## src/rtl/systolic_row_feeder.sv

```systemverilog
// systolic_row_feeder: pulls one tile of activations out of the per-row input
// FIFOs and feeds the left edge of the MAC array with a diagonal skew
// (row i lags row 0 by i cycles). All rows stall together so the skew holds.

// Per-row slice: activity window, read enable and the two-stage read pipeline.
module systolic_row_lane #(
  parameter int data_size = 8,
  parameter int tile_len  = 16,
  parameter int row_idx   = 0,
  parameter int tw        = 4
) (
  input  logic                 clk,
  input  logic                 reset,
  input  logic [tw-1:0]        t,
  input  logic                 issue,
  input  logic [data_size-1:0] fifo_data,
  output logic                 active,
  output logic                 r_en,
  output logic [data_size-1:0] a_out,
  output logic                 a_valid
);

  localparam logic [tw:0] HI = (tw+1)'(row_idx + tile_len);

  logic lo_ok;
  logic rd_d1;

  // Row 0 is active from step 0, so its lower bound is trivially met.
  generate
    if (row_idx == 0) begin : g_lo0
      assign lo_ok = 1'b1;
    end else begin : g_lo
      localparam logic [tw:0] LO = (tw+1)'(row_idx);
      assign lo_ok = ({1'b0, t} >= LO);
    end
  endgenerate

  assign active = lo_ok && ({1'b0, t} < HI);
  assign r_en   = issue && active;

  // FIFO data lands one cycle after r_en; capture it then, else drive a zero bubble.
  always_ff @(posedge clk) begin
    if (reset) begin
      rd_d1   <= 1'b0;
      a_out   <= '0;
      a_valid <= 1'b0;
    end else begin
      rd_d1 <= r_en;
      if (rd_d1) begin
        a_out   <= fifo_data;
        a_valid <= 1'b1;
      end else begin
        a_out   <= '0;
        a_valid <= 1'b0;
      end
    end
  end

endmodule

module systolic_row_feeder #(
  parameter int data_size = 8,
  parameter int num_rows  = 4,
  parameter int tile_len  = 16
) (
  input  logic                          clk,
  input  logic                          reset,
  input  logic                          start,
  input  logic [num_rows-1:0]           fifo_empty,
  input  logic [num_rows*data_size-1:0] fifo_data,
  output logic [num_rows-1:0]           fifo_r_en,
  output logic [num_rows*data_size-1:0] a_out,
  output logic [num_rows-1:0]           a_valid,
  output logic                          busy,
  output logic                          done,
  output logic [15:0]                   stall_cnt
);

  localparam int            TW     = $clog2(tile_len + num_rows);
  localparam logic [TW-1:0] T_LAST = TW'(tile_len + num_rows - 2);

  typedef enum logic [1:0] {IDLE, RUN, DRAIN, DONE} state_t;

  state_t            state, state_nxt;
  logic [TW-1:0]     t;
  logic              drain_cnt;
  logic [num_rows-1:0] active;
  logic              stall;
  logic              issue;

  // Only rows inside their window can stall the tile; an empty idle row is harmless.
  assign stall = (state == RUN) && (|(active & fifo_empty));
  assign issue = (state == RUN) && !stall;

  generate
    for (genvar i = 0; i < num_rows; i++) begin : g_row
      systolic_row_lane #(
        .data_size (data_size),
        .tile_len  (tile_len),
        .row_idx   (i),
        .tw        (TW)
      ) u_lane (
        .clk       (clk),
        .reset     (reset),
        .t         (t),
        .issue     (issue),
        .fifo_data (fifo_data[i*data_size +: data_size]),
        .active    (active[i]),
        .r_en      (fifo_r_en[i]),
        .a_out     (a_out[i*data_size +: data_size]),
        .a_valid   (a_valid[i])
      );
    end
  endgenerate

  // State register.
  always_ff @(posedge clk) begin
    if (reset) state <= IDLE;
    else       state <= state_nxt;
  end

  // Next-state and status outputs; DRAIN covers FIFO latency plus the output register.
  always_comb begin
    state_nxt = state;
    busy      = (state != IDLE);
    done      = (state == DONE);
    case (state)
      IDLE:    if (start) state_nxt = RUN;
      RUN:     if (issue && (t == T_LAST)) state_nxt = DRAIN;
      DRAIN:   if (drain_cnt) state_nxt = DONE;
      DONE:    state_nxt = IDLE;
      default: state_nxt = IDLE;
    endcase
  end

  // Step counter, drain timer and saturating stall counter.
  always_ff @(posedge clk) begin
    if (reset) begin
      t         <= '0;
      drain_cnt <= 1'b0;
      stall_cnt <= '0;
    end else begin
      drain_cnt <= 1'b0;
      case (state)
        IDLE: begin
          if (start) begin
            t         <= '0;
            stall_cnt <= '0;
          end
        end
        RUN: begin
          if (stall) begin
            if (stall_cnt != 16'hFFFF) stall_cnt <= stall_cnt + 16'd1;
          end else begin
            t <= t + TW'(1);
          end
        end
        DRAIN:   drain_cnt <= 1'b1;
        default: ;
      endcase
    end
  end

endmodule

```

## config.mk

```make
export PLATFORM = ihp-sg13g2
export DESIGN_NAME = systolic_row_feeder
export DESIGN_NICKNAME = d
export VERILOG_FILES = /design/src/rtl/systolic_row_feeder.sv
export SDC_FILE = /design/constraint.sdc
export NUM_CORES = 1
export LEC_CHECK = 0
export BUFFER_PORTS_ARGS = -buffer_cell sg13g2_buf_2
export CAP_MARGIN = 25
export CORE_ASPECT_RATIO = 0.5
export CORE_MARGIN = 22
export CORE_UTILIZATION = 50
export DETAILED_ROUTE_END_ITERATION = 16
export PLACE_DENSITY = 0.8
export SLEW_MARGIN = 20
export SYNTH_ARGS = -nofsm -noshare
export SYNTH_HDL_FRONTEND = slang
export SYNTH_SLANG_ARGS = --single-unit
```

## constraint.sdc

```tcl
create_clock -name clk -period 1.45 [get_ports clk]
set_input_delay 0.29 -clock clk [delete_from_list [all_inputs] [get_ports clk]]
set_output_delay 0.29 -clock clk [all_outputs]
set_load 0.05 [all_outputs]
```

## ihp-sg13g2_excerpts/config.mk

```make
# Some lines of ihp-sg13g2/config.mk
# A value set with ?= is a default, which the design's own settings replace.
export DONT_USE_CELLS += \
sg13g2_lgcp_1 \
sg13g2_sighold \
sg13g2_slgcp_1 \
sg13g2_dfrbp_2
export MIN_ROUTING_LAYER    ?= Metal2
export MAX_ROUTING_LAYER    ?= Metal5
```

## ihp-sg13g2_excerpts/tech.lef

```lef
# Some lines of ihp-sg13g2/lef/sg13g2_tech.lef
LAYER Metal1
  TYPE ROUTING ;
  DIRECTION HORIZONTAL ;
  PITCH 0.42 ;
  WIDTH 0.16 ;
END Metal1
LAYER Metal2
  TYPE ROUTING ;
  DIRECTION VERTICAL ;
  PITCH 0.48 ;
  WIDTH 0.20 ;
END Metal2
LAYER Metal3
  TYPE ROUTING ;
  DIRECTION HORIZONTAL ;
  PITCH 0.42 ;
  WIDTH 0.20 ;
END Metal3
LAYER Metal4
  TYPE ROUTING ;
  DIRECTION VERTICAL ;
  PITCH 0.48 ;
  WIDTH 0.20 ;
END Metal4
LAYER Metal5
  TYPE ROUTING ;
  DIRECTION HORIZONTAL ;
  PITCH 0.42 ;
  WIDTH 0.20 ;
END Metal5
# Some lines of ihp-sg13g2/lef/sg13g2_stdcell.lef
SITE CoreSite
  CLASS CORE ;
  SIZE 0.48 BY 3.78 ;
END CoreSite
```

## ihp-sg13g2_excerpts/setRC.tcl

```tcl
# Some lines of ihp-sg13g2/setRC.tcl
# Resistance in kohm and capacitance in pF, per um of wire. Final timing uses extracted values instead.
set_layer_rc -layer Metal2 -resistance 2.53519E-03 -capacitance 1.69121E-04
set_layer_rc -layer Metal3 -resistance 1.54329E-03 -capacitance 1.82832E-04
set_layer_rc -layer Metal4 -resistance 6.31424E-04 -capacitance 1.66454E-04
set_layer_rc -layer Metal5 -resistance 6.84051E-04 -capacitance 8.57431E-05
set_wire_rc -signal -resistance 2.07259E-03 -capacitance 1.73072E-04
set_wire_rc -clock -resistance 2.48603E-03 -capacitance 1.44812E-04
```

## ihp-sg13g2_excerpts/cells.lib

```liberty
/* Excerpt of the cell library that the flow read, with its values unchanged. It holds, for a
   selection of cell families, the type with the most total area after synthesis (run 1). It also
   covers part of the worst setup path after layout (run 1). Some of that path's arcs have their
   delay table, with only the index points near the path's slews and loads. Where several tables fit
   an arc's edges, the slowest sets its delay; tables that set no delay on this path are left out.
   Further tables are examples, with their first few index points only. Other cells, attributes and
   tables are omitted. */
/* ihp-sg13g2/lib/sg13g2_stdcell_typ_1p20V_25C.lib */
library (sg13g2_stdcell_typ_1p20V_25C) {
  delay_model : table_lookup;
  capacitive_load_unit (1,pf);
  leakage_power_unit : "1pW";
  time_unit : "1ns";
  voltage_unit : "1V";
  nom_temperature : 25;
  nom_voltage : 1.2;
  operating_conditions (sg13g2_stdcell_typ_1p20V_25C) {
    process : 1;
    temperature : 25;
    voltage : 1.2;
  }
  power_lut_template (POWER_7x7ds1) {
    variable_1 : input_transition_time;
    variable_2 : total_output_net_capacitance;
  }
  lu_table_template (TIMING_DELAY_7x7ds1) {
    variable_1 : input_net_transition;
    variable_2 : total_output_net_capacitance;
  }
  power_lut_template (passive_POWER_7x1ds1) {
    variable_1 : input_transition_time;
  }
  cell (sg13g2_and2_1) {
    area : 9.072;
    cell_leakage_power : 137.61;
    pin (X) {
      direction : "output";
      function : "(A*B)";
      internal_power () {
        related_pin : "B";
        rise_power (POWER_7x7ds1) {
          index_1 ("0.0186, 0.0966");
          index_2 ("0.001, 0.0234, 0.039");
          values ( \
            "0.00794628, 0.00835555, 0.00835794", \
            "0.00769558, 0.00806195, 0.00815991" \
          );
        }
      }
    }
    pin (A) {
      direction : "input";
      capacitance : 0.00254256;
    }
    pin (B) {
      direction : "input";
      capacitance : 0.00253612;
    }
  }
  cell (sg13g2_dfrbpq_1) {
    area : 48.9888;
    cell_leakage_power : 510.516;
    pin (Q) {
      direction : "output";
      function : "IQ";
    }
    pin (CLK) {
      direction : "input";
      capacitance : 0.00276968;
      internal_power () {
        rise_power (passive_POWER_7x1ds1) {
          index_1 ("0.0186, 0.0966");
          values ( \
            "0.0110468, 0.0106605" \
          );
        }
      }
    }
    pin (D) {
      direction : "input";
      capacitance : 0.00141962;
    }
    pin (RESET_B) {
      direction : "input";
      capacitance : 0.00508666;
    }
    ff (IQ,IQN) {
      clear : "RESET_B'";
      clocked_on : "CLK";
      next_state : "D";
    }
  }
  cell (sg13g2_dfrbpq_2) {
    area : 50.8032;
    pin (Q) {
      direction : "output";
      function : "IQ";
      timing () {
        related_pin : "CLK";
        timing_sense : non_unate;
        timing_type : rising_edge;
        cell_fall (TIMING_DELAY_7x7ds1) {
          index_1 ("0.0186, 0.0966");
          index_2 ("0.001, 0.0468");
          values ( \
            "0.166796, 0.229169", \
            "0.204373, 0.266674" \
          );
        }
      }
    }
    pin (CLK) {
      direction : "input";
      capacitance : 0.00277906;
    }
    pin (D) {
      direction : "input";
      capacitance : 0.00142328;
    }
    pin (RESET_B) {
      direction : "input";
      capacitance : 0.00513072;
    }
    ff (IQ,IQN) {
      clear : "RESET_B'";
      clocked_on : "CLK";
      next_state : "D";
    }
  }
  cell (sg13g2_mux2_2) {
    area : 19.9584;
    pin (X) {
      direction : "output";
      function : "(!S*A0)+(S*A1)";
      timing () {
        related_pin : "S";
        timing_sense : positive_unate;
        timing_type : combinational;
        when : "(!A0 * A1)";
        cell_rise (TIMING_DELAY_7x7ds1) {
          index_1 ("0.174, 0.3294");
          index_2 ("0.001, 0.0468");
          values ( \
            "0.152754, 0.232461", \
            "0.191936, 0.275266" \
          );
        }
      }
    }
    pin (A0) {
      direction : "input";
      capacitance : 0.00277208;
    }
    pin (A1) {
      direction : "input";
      capacitance : 0.00287527;
    }
    pin (S) {
      direction : "input";
      capacitance : 0.00504218;
    }
  }
  cell (sg13g2_nand3_1) {
    area : 9.072;
    pin (Y) {
      direction : "output";
      function : "!(A*B*C)";
      timing () {
        related_pin : "A";
        timing_sense : negative_unate;
        timing_type : combinational;
        cell_fall (TIMING_DELAY_7x7ds1) {
          index_1 ("0.0186, 0.0966");
          index_2 ("0.001, 0.0234");
          values ( \
            "0.0439296, 0.180243", \
            "0.0694206, 0.217081" \
          );
        }
      }
    }
    pin (A) {
      direction : "input";
      capacitance : 0.00287977;
    }
    pin (B) {
      direction : "input";
      capacitance : 0.00300949;
    }
    pin (C) {
      direction : "input";
      capacitance : 0.00297917;
    }
  }
  cell (sg13g2_nor2_1) {
    area : 7.2576;
    cell_leakage_power : 82.9235;
    pin (Y) {
      direction : "output";
      function : "!(A+B)";
    }
    pin (A) {
      direction : "input";
      capacitance : 0.00304068;
    }
    pin (B) {
      direction : "input";
      capacitance : 0.00291906;
    }
  }
  cell (sg13g2_nor4_2) {
    area : 21.7728;
    pin (Y) {
      direction : "output";
      function : "!(A+B+C+D)";
      timing () {
        related_pin : "B";
        timing_sense : negative_unate;
        timing_type : combinational;
        cell_rise (TIMING_DELAY_7x7ds1) {
          index_1 ("0.0186, 0.0966");
          index_2 ("0.001, 0.0468");
          values ( \
            "0.106402, 0.381209", \
            "0.131772, 0.407908" \
          );
        }
      }
    }
    pin (A) {
      direction : "input";
      capacitance : 0.00575888;
    }
    pin (B) {
      direction : "input";
      capacitance : 0.00571716;
    }
    pin (C) {
      direction : "input";
      capacitance : 0.00567206;
    }
    pin (D) {
      direction : "input";
      capacitance : 0.00553397;
    }
  }
}
```

# Use of the excerpt's cells after synthesis (run 1)
synth_cell_usage:
  columns: ["cell_type", "n", "area_um2"]
  rows:
  - ["dfrbpq_1", 64, 3135.3]
  - ["and2_1", 34, 308.4]
  - ["nor2_1", 21, 152.4]
  - ["nand3_1", 8, 72.6]
  - ["nor4_2", 2, 43.5]
  - ["mux2_2", 1, 20.0]
  - ["types not in the excerpt (29)", 144, 1347.6]
  - ["total", 274, 5079.9]

# Slew, load and delay along the final worst setup path (run 1)
# Extracted parasitics: loads include the wires, and delays are computed at the effective capacitance, not at the whole load.
layout_path_start:
  path_kind: "reg-to-output"
  launch_clk_at_ns: 0.2844
layout_path_arcs:
  columns: ["cell_type", "arc", "edge_in_out", "input_wire_delay_ns", "input_slew_ns", "fanout", "output_load_pF", "arc_delay_ns"]
  rows:
  - ["dfrbpq_2", "CLK -> Q", "rise -> fall", 0.0000, 0.0263, 3, 0.0153, 0.1899]
  - ["nor4_2", "B -> Y", "fall -> rise", 0.0001, 0.0364, 2, 0.0153, 0.1980]
  - ["mux2_2", "S -> X", "rise -> rise", 0.0003, 0.1829, 2, 0.0109, 0.1722]
  - ["nand3_1", "A -> Y", "rise -> fall", 0.0002, 0.0429, 2, 0.0129, 0.1260]
  - ["or2_2", "A -> X", "fall -> fall", 0.0002, 0.1274, 5, 0.0312, 0.2127]
  - ["nor2_2", "A -> Y", "fall -> rise", 0.0005, 0.0758, 1, 0.0108, 0.0882]
  - ["buf_8", "A -> X", "rise -> rise", 0.0001, 0.0717, 1, 0.0538, 0.1020]
layout_path_end:
  arrival_ns: 1.3757
  required_time_ns: 1.1600
  slack_ns: -0.2157

==> results of run 1 <==
[metrics by stage]
step	setup TNS, ps	utilization, %	setup slack, ps
floorplan	0	-	17.9
global route	-1950	79.4	-287
detailed placement	-203	67.2	-54.8
CTS	-614	77.7	-157
finish	-884	79.4	-216
global placement	0	67.2	36.6
[where the power goes]
group | switching (µW) | total, µW | internal [µW]
sequential | 6.47 | 2420 | 2410
clock | 667 | 2430 | 1760
combinational | 134 | 228 | 93.6
[kinds of logic (layout without fill, tap and decap cells)]
logic type / count (synthesis) / after routing
compound gates: 49 / 49
xor+xnor: 5 / 5
buf+inv: 35 / 192
flops: 64 / 64
mux: 2 / 2
other cells: 1 / 64
simple gates: 118 / 118
[final timing paths]
kind | from | end | slack, ps
worst max-delay path | t[1] | fifo_r_en[1] | -220
worst min-delay path | fifo_data[27] | g_row[3].u_lane.a_out[3] | 150
worst max register to register | t[1] | g_row[1].u_lane.rd_d1 | -30
worst min register to register | stall_cnt[15] | stall_cnt[15] | 300
[final cells by class]
class	count	area (µm²)
Sequential cell	64	3140
Fill cell	356	1990
Multi-Input combinational cell	174	1740
Timing Repair Buffer	139	1360
Clock buffer	32	858
Tie cell	64	464
Inverter	21	114
[cells in the mapped netlist]
cell type,number,area share [%]
or2_1,2,0.36
nor4_1,3,0.64
or3_1,2,0.50
dfrbpq_1,64,62
xor2_1,1,0.29
nor2b_1,7,1.3
a221oi_1,1,0.29
and3_1,2,0.50
a21o_2,1,0.29
nor4_2,2,0.86
o21ai_1,16,2.9
nand3_1,8,1.4
a22oi_1,12,2.6
inv_1,21,2.3
and2_1,34,6.1
nor2_1,21,3.0
buf_8,1,0.46
a21oi_2,1,0.29
a21oi_1,15,2.7
a21o_1,3,0.75
xnor2_1,4,1.1
or4_1,1,0.29
nor3_1,2,0.36
buf_4,1,0.29
buf_2,2,0.36
nand3b_1,1,0.25
or2_2,1,0.21
tiehi,1,0.14
nand4_1,11,2.4
nand2_2,1,0.21
mux2_2,1,0.39
nand2_1,11,1.6
mux2_1,1,0.36
nand2b_1,9,1.6
buf_1,10,1.4
[flip-flops by register name (all words and copies together) (netlist names)]
signal and count:
g_row.u_lane.a_valid 4, drain_cnt 1, t 5, stall_cnt 16, g_row.u_lane.a_out 32, state 2, g_row.u_lane.rd_d1 4
[layer usage]
| metal | vias to the layer above | track usage, % |
|---|---|---|
| Metal1 | 1335 | - |
| Metal3 | 78 | 9.81 |
| Metal4 | 0 | 0 |
| Metal5 | - | 0 |
| Metal2 | 1154 | 21.4 |
[repair_timing]
action	CTS	global route
resized for setup	15	17
pin swaps	5	10
setup endpoints to repair	14	22
setup buffers	10	7
hold endpoints to repair	0	0
hold buffers	0	0
==> metrics, run 1 <==
status finished, violations left; violations in the final reports max-fanout violations, negative setup slack; ANT nets after route 0; Gate Count Post-Synth 274; Boundary Pins 97; largest net degree at the start of global routing 17; slew margin rel. 85.2%; Final min period 1670 ps; largest family of logic cells by synthesized area simple AND/OR/NAND/NOR gates; Pins Over Slew Limit 0; commonest non-fill, non-tap cell in the layout buf_2; WL Metal4 331 µm; Std-Cell Rows 18; Total Power roughly 5000 µW; antenna violations before repair 0; CTS Buffer Depth 2; dpl cell area 0.00650 mm²; Max Freq 600 MHz; Max Cap Viol 0; drt total wl 12300 µm; design area 0.00768 mm²; DR vias between 2000 and 3000; drt via density 5.20; Worst Clk Skew about 5.5 ps; post-synthesis sequential area ratio approximately 62%; Post-Syn Area 0.00508 mm²; first-pass GRT wire length 18100 µm; crit path capture type primary output; Worst Path Buf+Inv 1; Clk Latency, worst-skew pair ~290 ps; Yosys Warn Count 1; XOR/XNOR Fraction of Synth Area 1.43%; crit-path cells nor4_2 -> mux2_2 -> nand3_1 -> or2_2 -> nor2_2 -> buf_8; core box area slightly below 0.01 mm²; Metal2 Wirelength 7400 µm; post-synthesis compound-gate area fraction 9.71%; GR Overflow Total 0; most frequent cells in the layout 94 x buf_2, 64 x tiehi, 60 x dfrbpq_1; htree depth 4; # nets final 520; CP Data Arrival Time approximately 1400 ps; fin cells 494; Worst Setup Start Kind flop; Total GRT Usage 7.50%; die span in x about 190 µm; Worst path slowest cell or2_2; RSZ-0062 raised after global routing true; vias in the first global route 2558; share of post-route cells with drive strength above 1 28.7%; DR pass1 iterations 4; Hold Crit Class input port to flop; WS Path Type flop to primary output; DP Wirelength 8690 µm; placed insts approximately 450; placer congestion estimate around 0.52; Final WS setup -216 ps; post-synthesis cell type count 35; VDD IR-drop max 14.2 mV; n_diodes 0; Starting Density 52.6%; DRC viols 0; Area growth, synth to finish 51.2%; hold path depth 2; CP max stage delay 210 ps; Worst Tran Pin Value 372 ps; Leakage 0.195 µW; Power per Cell Area 661 mW/mm²; delay-heaviest family, CP simple AND/OR/NAND/NOR gates; post-synthesis mux area share 0.750%; max-fanout violation count 1; worst-path fanout max 5; # port buffers 96; Post-Syn Area per Cell 18.5 µm²; Setup Viol. Count Final 7; CTS tree done; number of DRC markers in iteration 0 182; Final Hold Viols 0; chip height 115 µm; Metal3 wire length 4590 µm; stages on the worst setup path 6; worst-case reg-to-reg path depth 8; Simple-Gate Fraction of Synth Area a little over a fifth; CTS sink count 64; CTS clk-pin slew, worst paths 30 ps; Final Cycle Share 115%; CTS root buf buf_8; die area 0.0215 mm²; Worst EP required 1160 ps; cts bufs inserted 17; highest routed layer Metal4; Tap Count 0; Hold Slack 147 ps; synthesis-stage register bit count 64; wire per inst about 25 µm
Note: power is estimated with default switching activity, not from simulation.
==> inputs of run 2 (changes only) <==
- SYNTH_HIERARCHICAL: unset -> 1
==> run 2 against run 1 <==
Net effect:
- the run still ends with max-fanout violations, negative setup slack unresolved
- non-clock buffer count decreased by 8
- core utilization shrank 1.1 points
- sequential power hardly changed
- routed wire length shrank 6.3%
- clock-buffer cell count did not move
- synthesized area grew 0.82%
- fmax about the same
- die area grew 0.57%
- cell count fell by 2.6%
- sequential cell count unchanged
- largest cell class unchanged
==> metrics, run 2 <==
Tap Count 0; crit path capture type primary output; max-fanout violation count 1; Synth top area share 61.2%; Boundary Pins 97; drt total wl approximately 12000 µm; Worst Path Buf+Inv 1; post-synthesis cell type count 33; Max Freq roughly 600 MHz; WS Path Type flop to primary output; cts bufs inserted 17; Metal3 wire length 4370 µm; placer congestion estimate 0.475; Synth area leader dfrbpq_1; dpl cell area between 0.006 and 0.007 mm²; drt via density 4.99; Largest register FFs 32; ranking of synthesized cells by area dfrbpq_1 61%, and2_1 7.4%, a21oi_1 3.5%, nand3_1 2.3%, mux2_1 2.1%; Worst path slowest cell dfrbpq_2; Worst Setup Start Kind flop; post-synthesis sequential area ratio roughly three fifths; delay-heaviest family, CP simple AND/OR/NAND/NOR gates; die area 0.0216 mm²; crit-path cells nor4_2 -> xnor2_1 -> a22oi_1 -> and3_2 -> nor2b_2 -> mux2_2 -> buf_8; CP max stage delay 200 ps; first-pass GRT wire length ~18000 µm; number of DRC markers in iteration 0 approximately 150; Final WS setup -217 ps; # nets final 507; CTS sink count 64; Clock Power Share 48.1%; commonest non-fill, non-tap cell in the layout buf_2; VDD IR-drop max 9.38 mV; Final Hold Viols 0; RSZ-0062 raised after global routing true; largest net degree at the start of global routing 17; violations in the final reports max-fanout violations, negative setup slack; Gate power share under 10%; # port buffers 96; Setup Viol. Count Final 6; highest routed layer Metal4; chip height 116 µm; top flop regs g_row.u_lane/a_out x32, stall_cnt x16, t x5; status finished, violations left; WL Metal4 about 230 µm; Metal2 Wirelength 6950 µm; worst-path fanout max 5; CTS Buffer Depth 2; Int Power between 4000 and 5000 µW; htree depth 4; Yosys Warn Count 7; Sw Share about 15%; CTS tree done; ANT nets after route 0; most frequent cells in the layout 95 x buf_2, 64 x tiehi, 60 x dfrbpq_1; Worst Tran Pin Value ~250 ps; wire per inst 24.0 µm; Pins Over Slew Limit 0; synthesis-stage register bit count between 60 and 70; DP Wirelength 8530 µm; Gate Count Post-Synth around 270; pre-CTS setup slack -25.9 ps; DR vias 2398; Starting Density between 50% and 60%; share of post-route cells with drive strength above 1 30.6%; vias in the first global route 2530; DRC viols 0; most frequent cell after synthesis dfrbpq_1; Clk Latency, worst-skew pair 290 ps; Power per Cell Area 659 mW/mm²; CP Data Arrival Time 1380 ps; n_diodes 0; Sw Pwr ~800 µW; Worst EP required 1160 ps; Max Cap Viol 0; top post-synthesis cells by count 64 x dfrbpq_1, 42 x and2_1, 20 x a21oi_1, 14 x nor2_1, 13 x nand3_1; Final min period 1670 ps; Final Cycle Share 115%; Post-Syn Area 0.00512 mm²; number of fill cells between 300 and 400; top_reg_cell synth dfrbpq_1; die span in x 187 µm; core box area 0.00973 mm²; CTS root buf buf_8; GR Overflow Total 0; Leakage 0.203 µW; CTS clk-pin slew, worst paths around 30 ps; design area ~0.0076 mm²; antenna violations before repair 0; Flop pwr share 48.0%; Largest Register g_row.u_lane/a_out; DR pass1 iterations 4; Hold Crit Class input port to flop; Total GRT Usage 7.30%; Worst Clk Skew 9.39 ps; slew margin rel. 90.0%; Std-Cell Rows 18; Area growth, synth to finish 48.9%; Post-Syn Area per Cell 19.3 µm²
-- run 2: cell types whose count changed in the layout (fill, tap and decap cells not counted), moves of 4 or more --
cell | previous run | this run
nor2_2 | 5 | 0
nand4_1 | 11 | 6
buf_8 | 10 | 5
a22oi_1 | 12 | 2
inv_1 | 21 | 9
buf_1 | 50 | 46
a21oi_2 | 2 | 7
mux2_1 | 1 | 5
and2_1 | 34 | 41
nand3_1 | 8 | 13
nor2b_2 | 0 | 7
o21ai_1 | 16 | 5
nand2b_1 | 9 | 3
or2_1 | 0 | 4
-- run 2: through the flow --
step / std cells / utilization (%) / TNS [ps] / hold WS, ps / total power, µW
after floorplan: 325 / - / -11.1 / 290 / 2530
after global placement: 441 / 67.6 / 0 / 270 / 2600
after detailed placement: 441 / 67.6 / -70.1 / 277 / 2600
after CTS: 480 / 77.8 / -942 / 131 / 5040
after global routing: 481 / 78.4 / -1400 / 122 / 5150
final: 481 / 78.4 / -746 / 147 / 5030
-- run 2: what timing repair did --
action | CTS | global route
setup buffers | 8 | 3
resized for setup | 17 | 7
cloned | 0 | 0
endpoints found under the setup margin | 9 | 19
hold buffers | 0 | 0
pin swaps | 9 | 4
-- run 2: cell families (layout without fill, tap and decap cells) --
family / Yosys count / count (layout) / share of synthesized area [%]
xor+xnor: 8 / 8 / 2.27
compound gates: 37 / 37 / 7.47
mux: 6 / 6 / 2.13
flops: 64 / 64 / 61.2
other cells: 5 / 64 / 0.708
simple gates: 130 / 130 / 24.1
buf+inv: 16 / 172 / 2.16
-- run 2: path summary, 6_finish.rpt --
kind,start,endpoint,slack (ps),cells past startpoint
max,t[3],fifo_r_en[3],-220,7
min,fifo_data[6],g_row[0].u_lane/a_out[6],150,2
max reg2reg,t[2],stall_cnt[3],-10,10
min reg2reg,g_row[2].u_lane/rd_d1,g_row[2].u_lane/a_valid,280,1
-- run 2: metal layers --
layer | GRT usage [%] | vias to the layer above
Metal5 | 0 | -
Metal3 | 10.1 | 48
Metal4 | 0 | 0
Metal1 | - | 1303
Metal2 | 20.2 | 1047
-- run 2: area by class of cell --
class | count | area, µm² | area share, %
clock buffers | 32 | 858 | 11.3
tie cells | 64 | 464 | 6.09
repair buffers | 131 | 1200 | 15.7
inverters | 9 | 49.0 | 0.642
flip-flops and latches | 64 | 3140 | 41.2
multi-input cells | 181 | 1920 | 25.1
-- run 2: power by group through the flow --
stage	clock [µW]	combinational (µW)	sequential (µW)
final	2420	194	2410
after detailed placement	0	170	2430
after global placement	0	166	2430
after floorplan	0	89.4	2440
after global routing	2520	213	2410
after CTS	2440	184	2410
==> inputs of run 3 (changes only) <==
- CAP_MARGIN: 25 -> unset
- MAX_ROUTING_LAYER: unset -> Metal4
==> run 3 against run 2 <==
Net effect:
- the flow still finishes with violations (max-fanout violations, negative setup slack)
- register-to-register slack about the same
- worst setup slack improved by 0.87 ps
- core utilization is the same
- largest cell class unchanged
==> metrics, run 3 (synthesis results as in run 2) <==
CTS tree done; design area around 0.0076 mm²; top flop regs g_row.u_lane/a_out x32, stall_cnt x16, t x5; cts bufs inserted 17; number of fill cells 348; crit path capture type primary output; Worst EP required approximately 1200 ps; Boundary Pins 97; Metal2 Wirelength between 6000 and 7000 µm; Sw Pwr 774 µW; RR Startpoint t[2]; DRC viols 0; Int Power roughly 4200 µW; CTS root buf buf_8; Metal3 wire length 4360 µm; Worst Clk Skew 9.20 ps; violations in the final reports max-fanout violations, negative setup slack; placer congestion estimate slightly below 0.6; DP Wirelength 8530 µm; die span in x 187 µm; htree depth 4; Sw Share between 10% and 20%; WL Metal4 235 µm; dpl cell area around 0.0066 mm²; Clock Power Share 48.1%; Final Hold Viols 0; worst-path fanout max 5; ANT nets after route 0; Pins Over Slew Limit 0; highest routed layer Metal4; CP Data Arrival Time between 1000 and 1500 ps; DR vias 2434; drt via density 5.06; die area ~0.022 mm²; Max Freq between 600 and 700 MHz; Tap Count 0; number of DRC markers in iteration 0 155; Power per Cell Area 659 mW/mm²; GR Overflow Total 0; Total Power about 5000 µW; n_diodes 0; vias in the first global route 2545; chip height around 120 µm; Final WS setup -216 ps; core box area 0.00973 mm²; Max Cap Viol 0; status finished, violations left; placed insts 441; most frequent cells in the layout 95 x buf_2, 64 x tiehi, 60 x dfrbpq_1; Hold Crit Class input port to flop; commonest non-fill, non-tap cell in the layout buf_2; # port buffers 96; Worst Tran Pin Value about 250 ps; largest net degree at the start of global routing 17; CTS clk-pin slew, worst paths ~30 ps; wire per inst 23.9 µm; DR pass1 iterations 4; RSZ-0062 raised after global routing true; Starting Density 52.6%; WS Path Type flop to primary output; Largest register FFs 32; first-pass GRT wire length 17700 µm; Leakage roughly 0.20 µW; Gate power share 3.8%; Clk Latency, worst-skew pair 290 ps; Std-Cell Rows 18; hold_sp fifo_data[6]; Largest Register g_row.u_lane/a_out; CTS sink count 64; fin cells just under 500; Worst Setup Start Kind flop; Sequential Area 0.00314 mm²; Multi-input gate area approximately 0.0019 mm²; CTS Buffer Depth 2; share of post-route cells with drive strength above 1 a little under a third; antenna violations before repair 0; Total GRT Usage 10.0%; Final min period roughly 1700 ps; Final Cycle Share 115%; # nets final roughly 500; Setup Viol. Count Final 6; Worst Setup SP t[3]; Flop pwr share 48.0%; Area growth, synth to finish 48.9%; VDD IR-drop max 9.33 mV; drt total wl 11500 µm; max-fanout violation count 1; slew margin rel. 90.0%
-- run 3: cell counts in the layout (fill, tap and decap cells not counted) --
Identical to the previous run, type by type.
-- run 3: critical path, cell delays in order, from the launching register on --
cell and delay, ps:
dfrbpq_2 200, nor4_2 150, xnor2_1 120, a22oi_1 110, and3_2 180, nor2b_2 120
mux2_2 120, buf_8 90
-- run 3: through the flow --
step	hold WS, ps	util, %	TNS, ps	setup WS, ps
detailed placement	277	67.6	-70.1	-25.9
finish	146	78.4	-738	-216
global route	123	78.4	-1430	-298
global placement	270	67.6	0	78.2
floorplan	290	-	-11.1	-11.1
CTS	131	77.8	-942	-206
-- run 3: path summary, 6_finish.rpt --
kind,cells past startpoint,to,slack [ps]
max,7,fifo_r_en[3],-220
max reg2reg,10,stall_cnt[3],-10
min reg2reg,1,g_row[2].u_lane/a_valid,280
min,2,g_row[0].u_lane/a_out[6],150
-- run 3: per-layer routing --
metal | vias up | track usage (%)
Metal1 | 1305 | -
Metal2 | 1076 | 20.0
Metal3 | 53 | 10.1
Metal4 | 0 | 0.0611
Metal5 | - | -
-- run 3: power groups by stage --
stage	clock, µW	combinational [µW]	sequential (µW)
2_1_floorplan	0	89.4	2440
5_1_grt	2520	213	2410
3_3_place_gp	0	166	2430
3_5_place_dp	0	170	2430
4_1_cts	2440	184	2410
6_report	2420	193	2410
-- run 3: repair_timing --
| action | 4_1_cts | 5_1_grt |
|---|---|---|
| setup buffers | 8 | 3 |
| pin swaps | 9 | 4 |
| cloned | 0 | 0 |
| gates resized for setup | 17 | 7 |
| setup endpoints to repair | 9 | 19 |
| hold buffers | 0 | 0 |
-- run 3: cell type report --
| type | count | share of cell area [%] |
|---|---|---|
| timing repair buffer | 131 | 15.7 |
| multi-input combinational | 181 | 25.1 |
| tie | 64 | 6.09 |
| sequential | 64 | 41.2 |
| clock buffer | 32 | 11.3 |
| inverter | 9 | 0.642 |
